==> src/rtl/uart_tx_fifo.sv <==
// uart_tx_fifo: FIFO-buffered 8N1 UART transmitter sending back-to-back frames
//
// Ports:
//   clk100    in   1             system clock
//   reset     in   1             synchronous, active-high; flushes FIFO, aborts frame
//   wr_data   in   8             byte to enqueue
//   wr_en     in   1             enqueue strobe, sampled every clock edge
//   full      out  1             FIFO holds 2**DEPTH_LOG2 entries
//   level     out  DEPTH_LOG2+1  bytes queued, excluding the byte in flight
//   overflow  out  1             one-cycle pulse when a write is dropped while full
//   tx        out  1             serial line, idle high
//   busy      out  1             a frame is in progress or bytes are queued
module uart_tx_fifo #(
    parameter int RCONST     = 868,
    parameter int DEPTH_LOG2 = 4,
    parameter int STOP_BITS  = 1
) (
    input  logic                  clk100,
    input  logic                  reset,
    input  logic [7:0]            wr_data,
    input  logic                  wr_en,
    output logic                  full,
    output logic [DEPTH_LOG2:0]   level,
    output logic                  overflow,
    output logic                  tx,
    output logic                  busy
);
    localparam int DEPTH    = 2 ** DEPTH_LOG2;
    localparam int STOP_LEN = STOP_BITS * RCONST;
    // The stop phase is the longest phase, so the counter is sized for it.
    localparam int CW       = $clog2(STOP_LEN);
    localparam logic [CW-1:0]         BIT_LAST  = CW'(RCONST - 1);
    localparam logic [CW-1:0]         STOP_LAST = CW'(STOP_LEN - 1);
    localparam logic [DEPTH_LOG2:0]   DEPTH_LV  = (DEPTH_LOG2 + 1)'(DEPTH);

    typedef enum logic [1:0] {S_IDLE, S_START, S_DATA, S_STOP} state_t;

    state_t                r_state, w_state_n;
    logic [7:0]            r_mem [DEPTH];
    logic [DEPTH_LOG2-1:0] r_wr_ptr, r_rd_ptr;
    logic [DEPTH_LOG2:0]   r_level, w_level_n;
    logic                  r_overflow, r_tx, w_tx_n;
    logic [7:0]            r_shift, w_shift_n, w_head;
    logic [CW-1:0]         r_cnt, w_cnt_n;
    logic [2:0]            r_bitn, w_bitn_n;
    logic                  w_full, w_push, w_pop, w_has_data, w_bit_end;

    assign w_full     = r_level == DEPTH_LV;
    assign w_push     = wr_en && !w_full;
    assign w_has_data = r_level != '0;
    assign w_bit_end  = r_cnt == BIT_LAST;
    assign w_head     = r_mem[r_rd_ptr];
    assign w_level_n  = r_level + (DEPTH_LOG2 + 1)'(w_push) - (DEPTH_LOG2 + 1)'(w_pop);

    always_comb begin
        w_state_n = r_state;
        w_cnt_n   = r_cnt + 1'b1;
        w_bitn_n  = r_bitn;
        w_shift_n = r_shift;
        w_tx_n    = r_tx;
        w_pop     = 1'b0;
        case (r_state)
            S_IDLE: begin
                w_cnt_n = '0;
                w_tx_n  = 1'b1;
                if (w_has_data) begin
                    w_pop     = 1'b1;
                    w_shift_n = w_head;
                    w_tx_n    = 1'b0;
                    w_state_n = S_START;
                end
            end
            S_START: begin
                if (w_bit_end) begin
                    w_cnt_n   = '0;
                    w_bitn_n  = '0;
                    w_tx_n    = r_shift[0];
                    w_state_n = S_DATA;
                end
            end
            S_DATA: begin
                if (w_bit_end) begin
                    w_cnt_n = '0;
                    if (r_bitn == 3'd7) begin
                        w_tx_n    = 1'b1;
                        w_state_n = S_STOP;
                    end else begin
                        // tx is registered, so the next bit is taken from shift[1]
                        // at the same edge the shift register moves right.
                        w_bitn_n  = r_bitn + 3'd1;
                        w_shift_n = r_shift >> 1;
                        w_tx_n    = r_shift[1];
                    end
                end
            end
            S_STOP: begin
                if (r_cnt == STOP_LAST) begin
                    w_cnt_n = '0;
                    if (w_has_data) begin
                        // Chain straight into the next start bit with no idle cycle.
                        w_pop     = 1'b1;
                        w_shift_n = w_head;
                        w_tx_n    = 1'b0;
                        w_state_n = S_START;
                    end else begin
                        w_tx_n    = 1'b1;
                        w_state_n = S_IDLE;
                    end
                end
            end
            default: w_state_n = S_IDLE;
        endcase
    end

    always_ff @(posedge clk100) begin
        if (reset) begin
            r_state    <= S_IDLE;
            r_cnt      <= '0;
            r_bitn     <= '0;
            r_shift    <= '0;
            r_tx       <= 1'b1;
            r_level    <= '0;
            r_wr_ptr   <= '0;
            r_rd_ptr   <= '0;
            r_overflow <= 1'b0;
        end else begin
            r_state    <= w_state_n;
            r_cnt      <= w_cnt_n;
            r_bitn     <= w_bitn_n;
            r_shift    <= w_shift_n;
            r_tx       <= w_tx_n;
            r_level    <= w_level_n;
            r_overflow <= wr_en && w_full;
            if (w_push) r_wr_ptr <= r_wr_ptr + 1'b1;
            if (w_pop) r_rd_ptr <= r_rd_ptr + 1'b1;
        end
    end

    // Storage needs no reset; the pointers alone define which entries are valid.
    always_ff @(posedge clk100) begin
        if (!reset && w_push) r_mem[r_wr_ptr] <= wr_data;
    end

    assign full     = w_full;
    assign level    = r_level;
    assign overflow = r_overflow;
    assign tx       = r_tx;
    assign busy     = (r_state != S_IDLE) || w_has_data;
endmodule

==> config.mk <==
export PLATFORM = asap7
export DESIGN_NAME = uart_tx_fifo
export DESIGN_NICKNAME = d
export VERILOG_FILES = /design/src/rtl/uart_tx_fifo.sv
export SDC_FILE = /design/constraint.sdc
export NUM_CORES = 1
export LEC_CHECK = 0
export BUFFER_PORTS_ARGS = -buffer_cell BUFx2_ASAP7_75t_R
export CORE_MARGIN = 2
export CORE_UTILIZATION = 62
export CORNER = WC
export CTS_CLUSTER_SIZE = 12
export DETAILED_ROUTE_END_ITERATION = 10
export HOLD_SLACK_MARGIN = 3.0
export PLACE_DENSITY_LB_ADDON = 0.1
export REMOVE_ABC_BUFFERS = 1
export SLEW_MARGIN = 0
export SYNTH_ARGS = -nofsm -noshare
export SYNTH_HDL_FRONTEND = slang
export SYNTH_SLANG_ARGS = --single-unit
==> constraint.sdc <==
# times in ps, capacitances in fF
create_clock -name clk100 -period 700 [get_ports clk100]
set_clock_uncertainty 5 [all_clocks]
set_input_delay 35 -clock clk100 [delete_from_list [all_inputs] [get_ports clk100]]
set_output_delay 35 -clock clk100 [all_outputs]
set_load 1 [all_outputs]
# Word-level counts from Yosys, hierarchy flattened
# Memory sizes are Yosys's and may differ from the RTL's. A register that Yosys moved wholly into a read port is not among the register bits.
# Cells that the tools add are included.
# op_classes
order_cmp	0
bitwise_logic	0
n_mul	0
div	0
eq_ne	12
n_reduce_logical	16
muxes	31
shift	0
addsub	6
# ops
cell	n
8-bit two-way mux	4
8-bit case mux with 3 select lines	1
10-bit case mux with 2 select lines	1
2-bit != test, second input constant	6
10-bit by 1-bit adder with 10-bit output, second input constant	1
10-bit == test, second input constant	1
1-bit two-way mux	10
10-bit two-way mux	1
2-bit two-way mux	5
3-bit two-way mux	3
4-bit by 1-bit adder with 4-bit output, second input constant	2
4-bit two-way mux	2
2-bit case mux with 4 select lines	1
4-bit AND reduction	2
3-bit case mux with 2 select lines	1
5-bit by 1-bit adder with 5-bit output	1
5-bit == test, second input constant	1
5-bit AND reduction	1
5-bit nonzero test	1
5-bit by 1-bit subtractor with 5-bit output	1
2-bit == test, second input constant	2
1-bit case mux with 4 select lines	1
2-bit nonzero test	2
3-bit by 1-bit adder with 3-bit output, second input constant	1
10 further kinds	13
# totals
input_bits	11
latchBits	0
ff_bits	38
wordCells	75
memories	1
mem_bits_rw	128
rom_bits	0
out_inout_bits	9
# mem_list
memory	words	width	rd	rd_ports_with_merged_regs	write_ports	line_no	rtl
r_mem	16	8	1	1	1	39	logic [7:0] r_mem [DEPTH];

# Longest topological paths before layout
# Gate-level depths: netlist of run 1.
# depth
depth_word	6
ltp_mapped	11

# Least setup slack after synthesis of run 1
# Ideal clock, no wire load.
# synth_path
kind	reg2reg
from	reg r_state[1]
to	reg r_level[2] (netlist: level[2])
setup_slack_ps	125.0
path_buffers	1
stages_incl_launch_ff	11
required_time_ps	666.8
t_arrival_ps	541.9
synth_period_minus_slack_ps	575.0
setup_time_ps	28.2
path_cell_list	DFFHQNx1 -> OR2x2 -> OR5x1 -> OAI21x1 -> AND3x1 -> BUFx2 -> OAI21x1 -> FAx1 -> XNOR2x2 -> XNOR2x2 -> AND2x2
# synth_between
elab_chain_len	3
word_cells_on_any_way	4
# synth_lines
element	line_no	rtl
from (decl)	38	state_t r_state, w_state_n;
from (signal assigned)	127	r_state <= w_state_n;
2-bit == test / 2-bit logical NOT (equally long branches)	62	case (r_state)
1-bit case mux with 2 select lines (*)	62	
5-bit by 1-bit subtractor with 5-bit output (*)	53	assign w_level_n = r_level + (DEPTH_LOG2 + 1)'(w_push) - (DEPTH_LOG2 + 1)'(w_pop);
to (signal assigned)	132	r_level <= w_level_n;
to (decl)	41	logic [DEPTH_LOG2:0] r_level, w_level_n;
# Every way passes the cells marked *; elsewhere a longest branch is shown, timed or not.
# A chain may end at the register's enable or synchronous reset.

# Final worst setup path of run 1
# layout_path
from	reg r_cnt[0]
to	reg r_level[4] (netlist: level[4])
# layout_between
elab_chain_len	4
# layout_lines
element	line_no	rtl
from (decl)	44	logic [CW-1:0] r_cnt, w_cnt_n;
from (signal assigned)	128	r_cnt <= w_cnt_n;
10-bit == test	97	if (r_cnt == STOP_LAST) begin
1-bit two-way mux	97	
1-bit case mux with 2 select lines	62	
5-bit by 1-bit subtractor with 5-bit output	53	
# No other way between the ends.

==> results of run 1 <==
==> worst reg2reg max path: stages (launching register included) <==
cell and delay (ps):
DFFHQNx1 108, OR4x1 66, OR3x1 72, OAI21x1 42
AND3x1 62, OAI21x1 24, FAx1 58, INVx1 26
AND4x1 37, OR3x1 50, AOI21x1 18, BUFx2 29
==> final timing paths <==
check / depth (start not counted) / slack (ps) / end / start
setup / recovery: 11 / 83 / level[4] / r_cnt[0]
hold / removal: 3 / 7 / r_mem[7][3] / wr_data[3]
setup reg to reg: 11 / 83 / level[4] / r_cnt[0]
hold reg to reg: 1 / 85 / r_bitn[2] / r_bitn[2]
==> cells by family (layout without fill, tap and decap cells) <==
| kind of cell | count (synthesis) | in the layout | share of synthesized area, % |
|---|---|---|---|
| buf+inv | 168 | 173 | 8.19 |
| flops | 170 | 170 | 41.8 |
| compound gates | 319 | 319 | 27.9 |
| simple gates | 268 | 268 | 20.6 |
| xor+xnor | 10 | 10 | 1.35 |
| fa+ha+maj | 1 | 1 | 0.172 |
==> layer usage <==
| layer | wire [µm] | up-vias | share of wire, % |
|---|---|---|---|
| M1 | - | 3136 | - |
| M2 | 862 | 4455 | 38 |
| M3 | 1160 | 440 | 51 |
| M4 | 211 | 35 | 9.3 |
| M5 | 27 | 0 | 1.2 |
| M6 | 0 | 0 | 0 |
| M7 | 0 | - | 0 |
==> flip-flops by register name, indices dropped and copies added (netlist names), named ones only <==
register,cells
tx,1
r_mem,128
r_bitn,3
level,5
r_state,2
overflow,1
r_cnt,10
r_wr_ptr,4
r_shift,8
r_rd_ptr,4
==> stage by stage <==
step                      hold slack, ps  power [W]  worst slack, ps
after floorplan                     21.3   0.000604             -308
after global placement              64.4   0.000635              116
after detailed placement            64.2   0.000640              104
after CTS                           6.52   0.000855             84.8
after global routing                4.53   0.000878             57.0
final                               6.77   0.000855             83.1
==> layout make-up <==
class | instances | area share, %
flip-flops and latches | 170 | 39.4
inverters | 97 | 3.40
well taps | 100 | 2.32
multi-input cells | 598 | 47.2
clock buffers | 25 | 4.28
clock inverters | 7 | 0.742
repair buffers | 44 | 2.64
==> power breakdown <==
part	switching [W]	internal, W
registers	0.0000254	0.000298
clock network	0.0000883	0.000131
logic	0.000143	0.000167
total	0.000257	0.000596
==> cell usage in the layout (no fill, tap or decap), types with 20 or more instances in the layout <==
cell type,n
DFFHQNx1,169
AND3x1,20
OR3x1,42
AO21x1,81
OA211x2,66
BUFx2,42
NAND2x1,150
INVx1,95
BUFx10,21
OA21x2,134
==> summary.txt, run 1 <==
crit path capture type -> flop
Worst EP arrival -> 715 ps
worst skew pair latency -> 125 ps
routability cong. -> 0.564
critical path's slowest cell -> DFFHQNx1
site row count -> 50
FMAX -> 1620 MHz
CTS H-tree depth -> 4
Max-Cap Viols -> 0
post-route insts no fill -> 1041
minimum clock period after layout -> 617 ps
Root Driver -> BUFx4
CP required -> 798 ps
Yosys top cell area share -> 41.8%
vias in the first global route -> 7300
Mapped Cells -> 936
register bit total from synthesis -> 170
leakage -> 1590 nW
M2 Usage GRT -> 19.3%
Post-Syn Area -> 119 µm²
placed insts -> 994
antenna cells -> 0
DP Wirelength -> 1480 µm
routed vias/inst -> 7.75
sequential-to-total area share from yosys stat -> 41.8%
largest area contributor in the netlist -> DFFHQNx1
Hold Path Class -> input pin to flop
DIE WIDTH -> 17.8 µm
commonest cells in the netlist -> 170 x DFFHQNx1, 150 x NAND2x1, 134 x OA21x2
Max IR drop VDD -> 3.01 mV
DR vias -> 8066
core area -> 186 µm²
starting density of the core -> 63.8%
Final Slew Violations -> 0
multi-input logic area -> 59.3 µm²
Synth Warn # -> 1
CP Cell Sequence -> OR4x1 > OR3x1 > OAI21x1 > AND3x1 > OAI21x1 > FAx1 > INVx1 > AND4x1 > OR3x1 > AOI21x1 > BUFx2
TritonCTS Buffers -> 17
Cell variety after synth -> 33
Slew @ Worst Pin -> 261 ps
Post CTS Setup Buffer Count -> 0
Hold Buf Count CTS -> 15
Port-buffer cells -> 19
CTS tree -> done
GRT M3 Usage -> 18.1%
Fin. Hold Viols -> 0
Startpoint Class -> flop
final wirelength -> 2260 µm
nets -> 940
fraction of the cycle the final worst path needs -> 88.1%
crit-path leading delay family -> simple AND/OR/NAND/NOR gates
clock buffer depth -> 2
Final setup viols -> 0
asr flop ratio synth -> 0%
Design Area, Final -> 126 µm²
Pwr Density -> 6800 mW/mm²
Final ANT Viol Nets -> 0
Worst-path clk slew -> 27 ps
Area Growth Syn to Fin -> 6.02%
first-pass GRT wire length -> 3570 µm
Top Usage Layer GRT -> M2
RSZ-0062 raised after global routing -> false
GR Layer Usage M4 -> 2.03%
CP Max Fanout -> 6
Reg area -> 49.6 µm²
Residual DRC -> 0
Util after Layout -> 67.7%
Max stage delay on crit path -> 108 ps
die area -> 318 µm²
Worst slew margin -> 18.3%
Cell Area, Placed -> 118 µm²
status -> complete, no violations
Iter 0 DRT Violations -> 208
die extent in y -> 17.8 µm
Fillers -> 957
TritonRoute pass-1 iters -> 4
Worst Path Buf+Inv -> 2
total track usage -> 8.48%
Routed wire per std cell -> 2.17 µm
largest net degree at the start of global routing -> 75
I/O pins -> 20
post_cts resized -> 0
most frequent cell after synthesis -> DFFHQNx1
Clock Sink Count -> 170
Avg Inst Size Synth -> 0.127 µm²
kind of critical path -> flop to flop
ratio of cells with drive above 1 in the final layout -> 34.6%
top post-synthesis cells by area -> DFFHQNx1 42%, OA21x2 12%, NAND2x1 11%, OA211x2 6.5%, AO21x1 6.0%
post-route setup TNS -> 0 ps
GRT overflow -> 0
Primary FF master, synth -> DFFHQNx1
(Power assumes the default switching activity.)
==> run 2: changes to the inputs <==
--- a/config.mk
+++ b/config.mk
@@ -12,7 +12,7 @@
 export CTS_CLUSTER_SIZE = 12
 export DETAILED_ROUTE_END_ITERATION = 10
 export HOLD_SLACK_MARGIN = 3.0
-export PLACE_DENSITY_LB_ADDON = 0.1
+export PLACE_DENSITY_LB_ADDON = 0.2
 export REMOVE_ABC_BUFFERS = 1
 export SLEW_MARGIN = 0
 export SYNTH_ARGS = -nofsm -noshare
==> constraint.sdc (replaced) <==
# times in ps, capacitances in fF
create_clock -name clk100 -period 700 [get_ports clk100]
set_clock_uncertainty 5 [all_clocks]
set_input_delay 140 -clock clk100 [delete_from_list [all_inputs] [get_ports clk100]]
set_output_delay 140 -clock clk100 [all_outputs]
set_load 1 [all_outputs]
==> summary.txt, run 2 (same netlist as run 1, synthesis figures left out) <==
Final ANT Viol Nets -> 0 (unchanged)
minimum clock period after layout -> 603 ps (-13.7 ps)
site row count -> 50 (unchanged)
capturing point of the worst reg2reg path -> level[2]
core area -> 186 µm² (unchanged)
clock buffer depth -> 2 (unchanged)
first-pass GRT wire length -> 3540 µm (-0.84%)
Area Growth Syn to Fin -> 5.10%
kind of critical path -> flop to flop
Pwr Density -> 6640 mW/mm² (-2.4%)
M4 WL -> 201 µm (-4.7%)
Fin. Hold Viols -> 0 (unchanged)
RR Startpoint -> r_cnt[0]
Hold Buf Count CTS -> 0 (-15)
DR vias -> 7828 (-3.0%)
Hold Path Stages -> 2 (-1)
Clock Sink Count -> 170 (unchanged)
CP Cell Sequence -> OR4x1 > OR3x1 > OAI21x1 > AND3x1 > OAI21x1 > FAx1 > XNOR2x2 > XNOR2x2 > AND2x2
Residual DRC -> 0 (unchanged)
worst hold start -> wr_en
Post CTS Setup Buffer Count -> 0 (unchanged)
Max stage delay on crit path -> 110 ps (+2 ps)
total track usage -> 8.42% (-0.064 points)
ratio of cells with drive above 1 in the final layout -> 33.9% (-0.77 points)
Routed wire per std cell -> 2.16 µm (-0.63%)
Final Slew Violations -> 0 (unchanged)
Iter 0 DRT Violations -> 272 (+31%)
die extent in y -> 17.8 µm (unchanged)
largest net degree at the start of global routing -> 42 (-44%)
CTS tree -> done
hold worst-path end -> overflow
placed insts -> 998 (+0.40%)
vias in the first global route -> 7186 (-1.6%)
leakage -> 1560 nW (-2.0%)
M3 WL -> 1120 µm (-3.4%)
GRT overflow -> 0 (unchanged)
post_cts resized -> 0 (unchanged)
starting density of the core -> 63.8% (unchanged)
final wirelength -> 2230 µm (-1.7%)
crit path capture type -> flop
CP Max Fanout -> 6 (unchanged)
most frequent cells in the layout -> 169 x DFFHQNx1, 150 x NAND2x1, 134 x OA21x2
Root Driver -> BUFx4
nets -> 929 (-1.2%)
Startpoint Class -> flop
Place WS -> 109 ps (+5.91 ps)
TritonRoute pass-1 iters -> 4 (unchanged)
Top reg by flops -> r_mem
worst skew pair latency -> 129 ps (+4 ps)
die area -> 318 µm² (unchanged)
CP required -> 797 ps (about the same)
DP Wirelength -> 1470 µm (-1.1%)
Largest regs -> r_mem x128, r_cnt x10, r_shift x8
TritonCTS Buffers -> 17 (unchanged)
status -> complete, no violations
FMAX -> 1660 MHz (+2.3%)
RSZ-0062 raised after global routing -> false
max reg flops -> 128 (unchanged)
routed vias/inst -> 7.60 (-1.9%)
Max IR drop VDD -> 2.62 mV (-13%)
Worst slew margin -> 27.1% (+8.8 points)
Hold Path Class -> input pin to flop
post-route insts no fill -> 1030 (-1.1%)
Max-Cap Viols -> 0 (unchanged)
M2 wire length -> 871 µm (+1.0%)
critical path's slowest cell -> DFFHQNx1
r2r setup slk -> 97 ps (+14 ps)
I/O pins -> 20 (unchanged)
CTS H-tree depth -> 4 (unchanged)
Worst EP arrival -> 700 ps (-15 ps)
Port-buffer cells -> 19 (unchanged)
Final setup viols -> 0 (unchanged)
commonest non-fill, non-tap cell in the layout -> DFFHQNx1
cells on worst reg2reg path -> 9 (-2)
antenna cells -> 0 (unchanged)
fraction of the cycle the final worst path needs -> 86.2% (-2.0 points)
DIE WIDTH -> 17.8 µm (unchanged)
Worst Slack Setup Final -> 96.8 ps (+13.7 ps)
routability cong. -> 0.571 (+1.3%)
Slew @ Worst Pin -> 233 ps (-28.0 ps)
Worst-path clk slew -> 26 ps (about the same)
## run 2: per-layer routing
layer / part of all wire [%] / track usage [%] / vias up
M4: 9.0 / 1.87 / 25
M5: 1.3 / 1.70 / 0
M1: - / - / 3114
M2: 39 / 19.7 / 4294
M6: 0 / 0 / 0
M7: 0 / 0 / -
M3: 50 / 17.5 / 395
## run 2: critical path, delay by kind of cell, from the launching register on
kind | cells | cell delay (ps)
AOI/OAI and AO/OA | 2 | 63
xor gates and xnor gates | 2 | 113
adders and majority gates | 1 | 59
DFF | 1 | 110
and+or+nand+nor | 4 | 227
## run 2: how the worst max path moves through the flow
stage,cells past startpoint,to,slack [ps],startpoint
2_1_floorplan,5,r_shift[7],-308,flop
5_1_grt,9,level[2],82,r_cnt[0]
4_1_cts,9,level[2],106,r_cnt[0]
6_report,9,level[2],97,r_cnt[0]
3_5_place_dp,9,level[2],109,r_cnt[0]
3_3_place_gp,9,level[2],119,r_cnt[0]
## run 2: area by class of cell
class                           count  area, µm²
Multi-Input combinational cell    598       59.3
Inverter                           97       4.27
Tap cell                          100       2.92
Timing Repair Buffer               33       2.58
Clock inverter                     12       2.07
Fill cell                         920       61.2
Sequential cell                   170       49.6
Clock buffer                       20       3.89
## run 2: power breakdown
group / internal (W) / total (W) / switching (W)
clock: 0.0000990 / 0.000191 / 0.0000924
sequential: 0.000297 / 0.000327 / 0.0000292
combinational: 0.000167 / 0.000309 / 0.000141
## run 2: metrics by stage
stage / hold WS [ps] / TNS [ps] / total power, W / utilization (%) / cell area [µm²]
after floorplan: 74.0 / -2336 / 0.000604 / - / 113
after global placement: 77.8 / 0 / 0.000639 / 63.9 / 119
after detailed placement: 80.2 / 0 / 0.000642 / 63.9 / 119
after CTS: 37.8 / 0 / 0.000828 / 67.1 / 125
after global routing: 33.9 / 0 / 0.000852 / 67.1 / 125
final: 40.6 / 0 / 0.000827 / 67.1 / 125
